===== src/rtl/ls_row_scheduler_if.sv =====
// Row-scheduler handshake bundle: run control, captured first row and the emitted row stream.
// master = scheduler side, slave = consumer/controller side.
interface ls_row_scheduler_if #(
    parameter int unsigned LSLEN    = 16,
    parameter int unsigned LSLENLOG = 4
);
    logic                         start;
    logic                         abort;
    logic [LSLEN*LSLENLOG-1:0]    first_row;
    logic                         busy;
    logic                         row_valid;
    logic                         row_ready;
    logic [LSLENLOG-1:0]          row_idx;
    logic [LSLEN*LSLENLOG-1:0]    row_data;
    logic                         row_last;
    logic                         done;
    logic                         perm_err;

    modport master (
        input  start, abort, first_row, row_ready,
        output busy, row_valid, row_idx, row_data, row_last, done, perm_err
    );

    modport slave (
        output start, abort, first_row, row_ready,
        input  busy, row_valid, row_idx, row_data, row_last, done, perm_err
    );
endinterface


===== src/rtl/ls_row_scheduler.sv =====
// Captures a latin-square first row, checks it is a permutation, then emits NBLOCKS rows
// where row k entry j = ((2k+1) * first[j]) mod LSLEN.
module ls_row_scheduler #(
    parameter int unsigned LSLEN    = 16,
    parameter int unsigned LSLENLOG = 4,
    parameter int unsigned NBLOCKS  = 8
) (
    input  logic                  clk,
    input  logic                  rstn,
    ls_row_scheduler_if.master    io_sched
);
    localparam int unsigned RowW = LSLEN * LSLENLOG;
    localparam logic [LSLENLOG-1:0] KLast = LSLENLOG'(NBLOCKS - 1);

    typedef enum logic [1:0] {StIdle, StCheck, StEmit, StDone} state_e;

    state_e              r_state, w_state_nxt;
    logic [LSLENLOG-1:0] r_k, w_k_nxt;
    logic [RowW-1:0]     r_row, w_row_nxt;
    logic                r_perm_err, w_perm_err_nxt;

    logic [LSLEN-1:0]    w_seen;
    logic                w_is_perm;
    logic [LSLENLOG:0]   w_mult;
    logic [LSLENLOG:0]   w_prod;
    logic [RowW-1:0]     w_data;
    logic                w_valid;

    // Permutation iff every value 0..LSLEN-1 is hit by some entry.
    always_comb begin
        w_seen = '0;
        for (int j = 0; j < int'(LSLEN); j++) begin
            w_seen = w_seen | (LSLEN'(1) << r_row[j*LSLENLOG +: LSLENLOG]);
        end
        w_is_perm = &w_seen;
    end

    // Odd multiplier 2k+1; low LSLENLOG bits of the product are the exact mod-LSLEN result.
    always_comb begin
        w_mult = {r_k, 1'b1};
        w_prod = '0;
        w_data = '0;
        for (int j = 0; j < int'(LSLEN); j++) begin
            w_prod = w_mult * {1'b0, r_row[j*LSLENLOG +: LSLENLOG]};
            w_data[j*LSLENLOG +: LSLENLOG] = w_prod[LSLENLOG-1:0];
        end
    end

    always_comb begin
        w_state_nxt    = r_state;
        w_k_nxt        = r_k;
        w_row_nxt      = r_row;
        w_perm_err_nxt = r_perm_err;
        case (r_state)
            StIdle: begin
                if (io_sched.start) begin
                    w_row_nxt      = io_sched.first_row;
                    w_perm_err_nxt = 1'b0;
                    w_k_nxt        = '0;
                    w_state_nxt    = StCheck;
                end
            end
            StCheck: begin
                if (io_sched.abort) begin
                    w_state_nxt = StIdle;
                end else if (!w_is_perm) begin
                    w_perm_err_nxt = 1'b1;
                    w_state_nxt    = StDone;
                end else begin
                    w_state_nxt = StEmit;
                end
            end
            StEmit: begin
                // Abort beats a same-cycle handshake: the row is not counted as transferred.
                if (io_sched.abort) begin
                    w_state_nxt = StIdle;
                end else if (io_sched.row_ready) begin
                    if (r_k == KLast) begin
                        w_state_nxt = StDone;
                    end else begin
                        w_k_nxt = r_k + LSLENLOG'(1);
                    end
                end
            end
            StDone:  w_state_nxt = StIdle;
            default: w_state_nxt = StIdle;
        endcase
    end

    always_ff @(posedge clk) begin
        if (rstn) begin
            r_state    <= StIdle;
            r_k        <= '0;
            r_row      <= '0;
            r_perm_err <= 1'b0;
        end else begin
            r_state    <= w_state_nxt;
            r_k        <= w_k_nxt;
            r_row      <= w_row_nxt;
            r_perm_err <= w_perm_err_nxt;
        end
    end

    assign w_valid            = (r_state == StEmit);
    assign io_sched.busy      = (r_state != StIdle);
    assign io_sched.row_valid = w_valid;
    assign io_sched.row_idx   = w_valid ? r_k : '0;
    assign io_sched.row_data  = w_valid ? w_data : '0;
    assign io_sched.row_last  = w_valid && (r_k == KLast);
    assign io_sched.done      = (r_state == StDone);
    assign io_sched.perm_err  = r_perm_err;
endmodule


===== src/flat_wrapper.sv =====
// flat-port wrapper written by rule: the top's interface ports become plain ports
module ls_row_scheduler_flat 
#(
    parameter int unsigned LSLEN    = 16,
    parameter int unsigned LSLENLOG = 4,
    parameter int unsigned NBLOCKS  = 8
)
  (clk, rstn, io_sched_start, io_sched_abort, io_sched_first_row, io_sched_row_ready, io_sched_busy, io_sched_row_valid, io_sched_row_idx, io_sched_row_data, io_sched_row_last, io_sched_done, io_sched_perm_err);
  ls_row_scheduler_if #(.LSLEN(LSLEN), .LSLENLOG(LSLENLOG)) io_sched_i ();
  input  logic clk;
  input  logic rstn;
  input wire logic [$bits(io_sched_i.start)-1:0] io_sched_start;
  input wire logic [$bits(io_sched_i.abort)-1:0] io_sched_abort;
  input wire logic [$bits(io_sched_i.first_row)-1:0] io_sched_first_row;
  input wire logic [$bits(io_sched_i.row_ready)-1:0] io_sched_row_ready;
  output wire logic [$bits(io_sched_i.busy)-1:0] io_sched_busy;
  output wire logic [$bits(io_sched_i.row_valid)-1:0] io_sched_row_valid;
  output wire logic [$bits(io_sched_i.row_idx)-1:0] io_sched_row_idx;
  output wire logic [$bits(io_sched_i.row_data)-1:0] io_sched_row_data;
  output wire logic [$bits(io_sched_i.row_last)-1:0] io_sched_row_last;
  output wire logic [$bits(io_sched_i.done)-1:0] io_sched_done;
  output wire logic [$bits(io_sched_i.perm_err)-1:0] io_sched_perm_err;
  assign io_sched_i.start = io_sched_start;
  assign io_sched_i.abort = io_sched_abort;
  assign io_sched_i.first_row = io_sched_first_row;
  assign io_sched_i.row_ready = io_sched_row_ready;
  assign io_sched_busy = io_sched_i.busy;
  assign io_sched_row_valid = io_sched_i.row_valid;
  assign io_sched_row_idx = io_sched_i.row_idx;
  assign io_sched_row_data = io_sched_i.row_data;
  assign io_sched_row_last = io_sched_i.row_last;
  assign io_sched_done = io_sched_i.done;
  assign io_sched_perm_err = io_sched_i.perm_err;
  ls_row_scheduler #(.LSLEN(LSLEN), .LSLENLOG(LSLENLOG), .NBLOCKS(NBLOCKS)) u_core (.clk(clk), .rstn(rstn), .io_sched(io_sched_i));
endmodule

===== config.mk =====
export PLATFORM = ihp-sg13g2
export DESIGN_NAME = ls_row_scheduler_flat
export DESIGN_NICKNAME = d
export VERILOG_FILES = /design/src/rtl/ls_row_scheduler_if.sv /design/src/rtl/ls_row_scheduler.sv /design/src/flat_wrapper.sv
export SDC_FILE = /design/constraint.sdc
export NUM_CORES = 1
export LEC_CHECK = 0
export ABC_AREA = 0
export BUFFER_PORTS_ARGS = -buffer_cell sg13g2_buf_2
export CAP_MARGIN = 20
export CORE_ASPECT_RATIO = 0.75
export CORE_UTILIZATION = 54
export CTS_CLUSTER_SIZE = 8
export DETAILED_ROUTE_END_ITERATION = 10
export PLACE_DENSITY = 0.84
export SLEW_MARGIN = 20
export SYNTH_ARGS = -nofsm -noshare
export SYNTH_HDL_FRONTEND = slang
export SYNTH_SLANG_ARGS = --single-unit

===== constraint.sdc =====
create_clock -name clk -period 1.25 [get_ports clk]
set_clock_uncertainty 0.1 [all_clocks]
set_input_delay 0.25 -clock clk [delete_from_list [all_inputs] [get_ports clk]]
set_output_delay 0.25 -clock clk [all_outputs]
set_load 0.05 [all_outputs]

==> summary.txt, run 1 <==
Status
  – Outcome: complete, but fails checks
  – Failing checks: max-fanout violations, negative setup slack

Worst setup path
  – CP Capture Type: output port
  – Crit path cell chain: and2_2 -> buf_8 -> o21ai_1 -> o21ai_1 -> nor2_2 -> xnor2_1 -> nor2_2 -> buf_8
  – CP max stage cell: dfrbpq_2
  – Crit path arrival time: 1.35 ns
  – Max stage delay on crit path: 0.21 ns
  – Worst EP required: 0.90 ns
  – CP startpoint kind: flip-flop
  – WS Path Type: flip-flop to output port
  – CP max FO: 7

Global routing
  – Gr usage total: 15.4%
  – Largest net degree at the start of global routing: 17
  – Gr ovfl total: 0
  – Vias in the first global route: 9295
  – Initial antenna violation count: 0
  – Global-route wire length before repair: 67.5 mm

Pwr
  – Pwr dens: 400 mW/mm^2
  – Static Leak: 0.535 uW
  – Maximum vdd drop: 58.5 mV

Timing
  – Min Tclk post-route: 1.70 ns
  – Setup TNS: -19.68 ns
  – RSZ-0062 raised after global routing: yes
  – FMAX: 0.588 GHz
  – Final Hold Fails: 0
  – Worst slew margin: 88.7%
  – Count of pins over their slew limit: 0
  – Post-route setup slack: -0.451 ns
  – Final hold slack: 0.0232 ns
  – Final setup viols: 76
  – Pins over their fanout limit: 1
  – Worst slew pin tran: 0.284 ns
  – Tcrit/Tclk final: 136%

Clock network
  – Clock Pin Slew Worst Setup and Hold Paths: 0.03 ns
  – TritonCTS Sinks: 71
  – Clk root buf: buf_8
  – TritonCTS clock tree: built
  – CTS Buffer Depth: 2
  – Htree depth: 4
  – CTS Buf Count: 17
  – Clock latency on the worst-skew pair: 0.30 ns

Detailed routing
  – Antenna viol nets, final: 0
  – Drt total wl: 46.6 mm
  – Via density: 6.49
  – Wirelength per Cell: 30.8 um
  – Drt first pass iters: 5
  – Total number of vias: 9809
  – Number of remaining DRC errors: 0
  – DR iter-0 viols: 964

Synthesis
  – Synth area leaders: dfrbpq_1, nand2_1, buf_8, a22oi_1, a21oi_1
  – Netlist cell types: 32
  – Synth area leader: dfrbpq_1
  – Mapped cell area: 0.0139 mm^2
  – Main combinational cell family by area after synthesis: simple AND/OR/NAND/NOR gates
  – Simple-gate share of the synthesized area: 33.6%
  – Post-synthesis mux area share: 0.131%
  – Seq/Total Area, Yosys: 25.0%
  – XOR/XNOR share of the synthesized area: 6.79%
  – Ys Warns: 1
  – Synth Register Bits: 71
  – Compound-Gate Fraction of Synth Area: 18.8%
  – Syn_area_per_cell: 13.1 um^2
  – Synth Instances: 1065
  – Top-area cell type share of the netlist area: 25.0%

Die
  – Effective utilization at floorplan: 55.3%
  – Core Area: 0.0251 mm^2
  – Die ar.: 0.0383 mm^2
  – FP Rows: 36
  – Tapcell count: 0
  – IO Count: 142
  – Die X: 220 um
  – Die height: 174 um

Finish
  – Ratio of cells with drive above 1 in the final layout: 39.2%
  – Most frequent cells in the layout: buf_1, nand2_1, buf_2
  – Final std cells w/o fill: 1511
  – Final nets: 1573
  – Synth-to-Final Area Change: 44.1%
  – Commonest non-fill, non-tap cell in the layout: buf_1
  – Antenna cells: 0

Placed design
  – RD Place Congestion: 0.689
  – DP HPWL: 33.9 mm
  – Placed cells: 1434
  – Port Buffers: 141

Run
  – Max-Cap Viols: 0

Min path
  – Min-Delay Path Class: primary input to flip-flop
[synth_stat cells]
library cell and n:
nand3_1 34, buf_1 29, dfrbpq_1 71, inv_2 2, xor2_1 33, xnor2_1 32
nand2_1 193, nor2_2 32, nor2b_1 5, a221oi_1 1, nand4_1 31, a22oi_1 128
tiehi 1, buf_8 59, inv_1 4, nor4_1 3, and2_1 50, nor3_1 3
a21oi_1 110, nor3_2 2, buf_16 2, and2_2 1, or4_1 5, nor2b_2 64
mux2_1 1, buf_4 7, or2_1 1, nor4_2 1, o21ai_1 23, nand2b_1 17
buf_2 37, nor2_1 83
[state kept, by name, indices dropped and copies added, names as in the netlist]
| name | cells |
|---|---|
| u_core.r_k | 4 |
| u_core.io_sched.perm_err | 1 |
| u_core.r_row | 64 |
| u_core.r_state | 2 |
[final cells by class]
class	count	area, um^2
Multi-Input combinational cell	853	8800
Timing Repair Buffer	484	6310
Fill cell	1029	5120
Sequential cell	71	3570
Clock buffer	17	749
Tie cell	71	515
Clock inverter	9	49.0
Inverter	6	41.7
[worst max-delay path: cells and delay by family, from the launching register on]
kind / cells / cell delay (ns)
AO/OA/AOI/OAI: 2 / 0.18
XOR/XNOR: 1 / 0.16
buffers and inverters: 2 / 0.20
flip-flops: 1 / 0.21
AND/OR/NAND/NOR: 3 / 0.30
[worst paths after layout]
| check | from | to | slack [ns] | cells past startpoint |
|---|---|---|---|---|
| min | io_sched_first_row[53] | u_core.r_row[53] | 0.02 | 3 |
| max reg2reg | u_core.r_row[33] | u_core.io_sched.perm_err | -0.34 | 10 |
| max | u_core.r_k[0] | io_sched_row_data[63] | -0.45 | 8 |
| min reg2reg | u_core.r_k[3] | u_core.r_k[3] | 0.23 | 2 |
[stage by stage]
step	setup WS [ns]	total power (uW)	area, um^2	util (%)
after floorplan	-0.0618	4450	14700	-
after global placement	-0.327	4830	16400	65.1
after detailed placement	-0.297	4840	16400	65.1
after CTS	-0.405	7790	19100	75.9
after global routing	-0.522	8240	20000	79.6
final	-0.451	8020	20000	79.6
[what timing repair did]
item | in CTS | in global routing
endpoints found under the setup margin | 78 | 93
setup buffers | 30 | 21
hold endpoints to repair | 2 | 1
pin swaps | 84 | 65
gates resized for setup | 278 | 128
hold buffers | 2 | 1
[routing by layer]
layer | wire length, um | GRT usage, %
Metal2 | 21300 | 36.5
Metal4 | 4940 | 1.58
Metal5 | 1300 | 0.969
Metal3 | 19000 | 23.7
[cell families after synthesis]
logic type / after synthesis
AND/OR/NAND/NOR: 525
AO/OA/AOI/OAI: 262
buffers and inverters: 140
flip-flops: 71
XOR/XNOR: 65
multiplexers: 1
other: 1
[power breakdown]
| part | internal, uW | switching, uW |
|---|---|---|
| clock | 1940 | 880 |
| sequential | 3280 | 114 |
| combinational | 807 | 1000 |
| total | 6020 | 2000 |
(Power assumes the default switching activity.)
==> run 2, diff against run 1 <==
--- a/config.mk
+++ b/config.mk
@@ -12,7 +12,9 @@
 export CORE_UTILIZATION = 54
 export CTS_CLUSTER_SIZE = 8
 export DETAILED_ROUTE_END_ITERATION = 10
-export PLACE_DENSITY = 0.84
+export PLACE_DENSITY_LB_ADDON = 0.1
+export RECOVER_POWER = 50
+export SKIP_LAST_GASP = 1
 export SLEW_MARGIN = 20
 export SYNTH_ARGS = -nofsm -noshare
 export SYNTH_HDL_FRONTEND = slang
==> run 2 against run 1 <==
Net effect:
- the flow still finishes with violations (max-fanout violations, negative setup slack)
- largest power group unchanged
- via count rose by 0.57%
- critical endpoint unchanged
- global-route usage fell by 0.32 points
- maximum frequency fell by 1.6%
- sequential share of layout area fell by 0.76 points
==> summary.txt, run 2 (synthesis results as in run 1) <==
Placed design
  – Placed cells: 1484 (+3.5%)
  – Port Buffers: 141 (unchanged)
  – DP HPWL: 33.9 mm (-0.22%)
  – RD Place Congestion: 0.734 (+6.6%)

Status
  – Outcome: complete, but fails checks
  – Failing checks: max-fanout violations, negative setup slack

Worst setup path
  – WS Path Type: flip-flop to output port
  – CP startpoint kind: flip-flop
  – Worst EP required: 0.90 ns (about the same)
  – CP Capture Type: output port
  – Crit path arrival time: 1.38 ns (+0.03 ns)
  – CP max FO: 6 (-1)

Finish
  – Largest reg by FF count: u_core.r_row
  – Synth-to-Final Area Change: 49.7%
  – Most frequent cells in the layout: buf_1, nand2_1, buf_8
  – Max FFs per register: 64 (unchanged)
  – Final std cells w/o fill: 1593 (+5.4%)
  – Antenna cells: 0 (unchanged)
  – Final nets: 1655 (+5.2%)
  – Ratio of cells with drive above 1 in the final layout: 36.4% (-2.8 points)
  – Commonest non-fill, non-tap cell in the layout: buf_1
  – Largest regs: u_core.r_row: 64 flops, u_core.r_k: 4 flops, u_core.r_state: 2 flops

Global routing
  – Gr ovfl total: 0 (unchanged)
  – Global-route wire length before repair: 66.6 mm (-1.4%)
  – Initial antenna violation count: 0 (unchanged)
  – Largest net degree at the start of global routing: 17 (unchanged)
  – Gr usage total: 15.1% (-0.32 points)
  – Vias in the first global route: 9660 (+3.9%)

Timing
  – Final hold slack: 0.0218 ns (-0.00133 ns)
  – Worst slew margin: 91.3% (+2.7 points)
  – Count of pins over their slew limit: 0 (unchanged)
  – Setup TNS: -20.31 ns (-0.627 ns)
  – Min Tclk post-route: 1.73 ns (+0.0283 ns)
  – Pins over their fanout limit: 1 (unchanged)
  – Post-route setup slack: -0.479 ns (-0.0283 ns)
  – Tcrit/Tclk final: 138% (+2.3 points)
  – Worst slew pin tran: 0.218 ns (-0.0666 ns)
  – Final Hold Fails: 0 (unchanged)
  – RSZ-0062 raised after global routing: yes
  – FMAX: 0.578 GHz (-1.6%)
  – Final setup viols: 76 (unchanged)

Pwr
  – Maximum vdd drop: 12.3 mV (-79%)
  – Static Leak: 0.504 uW (-5.7%)
  – Pwr dens: 384 mW/mm^2 (-4.1%)
  – Total design power: 7990 uW (-0.40%)

Detailed routing
  – Wirelength per Cell: 28.4 um (-7.8%)
  – Via density: 6.19 (-4.6%)
  – DR iter-0 viols: 901 (-6.5%)
  – Drt first pass iters: 5 (unchanged)
  – Number of remaining DRC errors: 0 (unchanged)
  – Drt total wl: 45.3 mm (-2.8%)
  – Antenna viol nets, final: 0 (unchanged)
  – Total number of vias: 9865 (+0.57%)

Die
  – Effective utilization at floorplan: 55.3% (unchanged)
  – Die height: 174 um (unchanged)
  – Core Area: 0.0251 mm^2 (unchanged)
  – Die ar.: 0.0383 mm^2 (unchanged)
  – Die X: 220 um (unchanged)
  – IO Count: 142 (unchanged)
  – Tapcell count: 0 (unchanged)
  – FP Rows: 36 (unchanged)

Clock network
  – CTS Buf Count: 17 (unchanged)
  – TritonCTS clock tree: built
  – TritonCTS Sinks: 71 (unchanged)
  – Clk root buf: buf_8
  – Clock latency on the worst-skew pair: 0.30 ns (about the same)
  – CTS Buffer Depth: 2 (unchanged)
  – Htree depth: 4 (unchanged)
  – Clock Pin Slew Worst Setup and Hold Paths: 0.03 ns (about the same)

Min path
  – Min-Delay Path Class: primary input to flip-flop

Run
  – Max-Cap Viols: 0 (unchanged)
## run 2: changes by cell type in the layout (fill, tap and decap cells not counted), sizes merged
cell	change
dlygate4sd3	-1
buf	+83
## run 2: area by class of cell
class | count | area (um^2)
sequential | 71 | 3550
clock inverter | 9 | 49.0
clock buffer | 17 | 749
tie | 71 | 515
timing repair buffer | 566 | 7130
fill | 980 | 4340
inverter | 6 | 39.9
multi-input combinational | 853 | 8770
## run 2: path summary, 6_finish.rpt
kind                                                from  cells past startpoint                        to  slack [ns]
worst max register to register           u_core.r_row[0]                      9         u_core.r_state[0]       -0.32
worst max-delay path                       u_core.r_k[1]                      8     io_sched_row_data[63]       -0.48
worst min register to register  u_core.io_sched.perm_err                      2  u_core.io_sched.perm_err        0.19
worst min-delay path              io_sched_first_row[54]                      3          u_core.r_row[54]        0.02
## run 2: through the flow
step / instance area [um^2] / util [%] / setup slack (ns)
4_1_cts: 20200 / 80.3 / -0.443
5_1_grt: 20800 / 82.7 / -0.598
2_1_floorplan: 14700 / - / -0.0618
6_report: 20800 / 82.7 / -0.479
3_5_place_dp: 16800 / 66.9 / -0.355
3_3_place_gp: 16800 / 66.9 / -0.326
## run 2: critical path, cell delays in order, from the launching register on
cell      delay [ns]
dfrbpq_2        0.25
and2_2          0.19
buf_1           0.10
o21ai_1         0.08
o21ai_1         0.07
nor2_2          0.06
xnor2_1         0.12
nor2_2          0.10
buf_8           0.10
## run 2: routing by layer
layer | up-vias | share of wire (%) | track usage (%) | routed length [um]
Metal1 | 4648 | - | - | -
Metal2 | 4420 | 45 | 33.2 | 20200
Metal3 | 663 | 43 | 25.0 | 19500
Metal4 | 134 | 9.1 | 1.65 | 4100
Metal5 | - | 3.2 | 1.09 | 1450
## run 2: repair_timing
| action | 4_1_cts | 5_1_grt |
|---|---|---|
| setup endpoints to repair | 75 | 113 |
| setup buffers | 63 | 23 |
| pin swaps | 109 | 67 |
| hold buffers | 2 | 0 |
| hold endpoints to repair | 2 | 0 |
| resized for setup | 313 | 74 |
## run 2: power breakdown
group | internal [uW] | switching, uW
sequential | 3270 | 110
clock | 1940 | 857
combinational | 822 | 990
total | 6030 | 1960
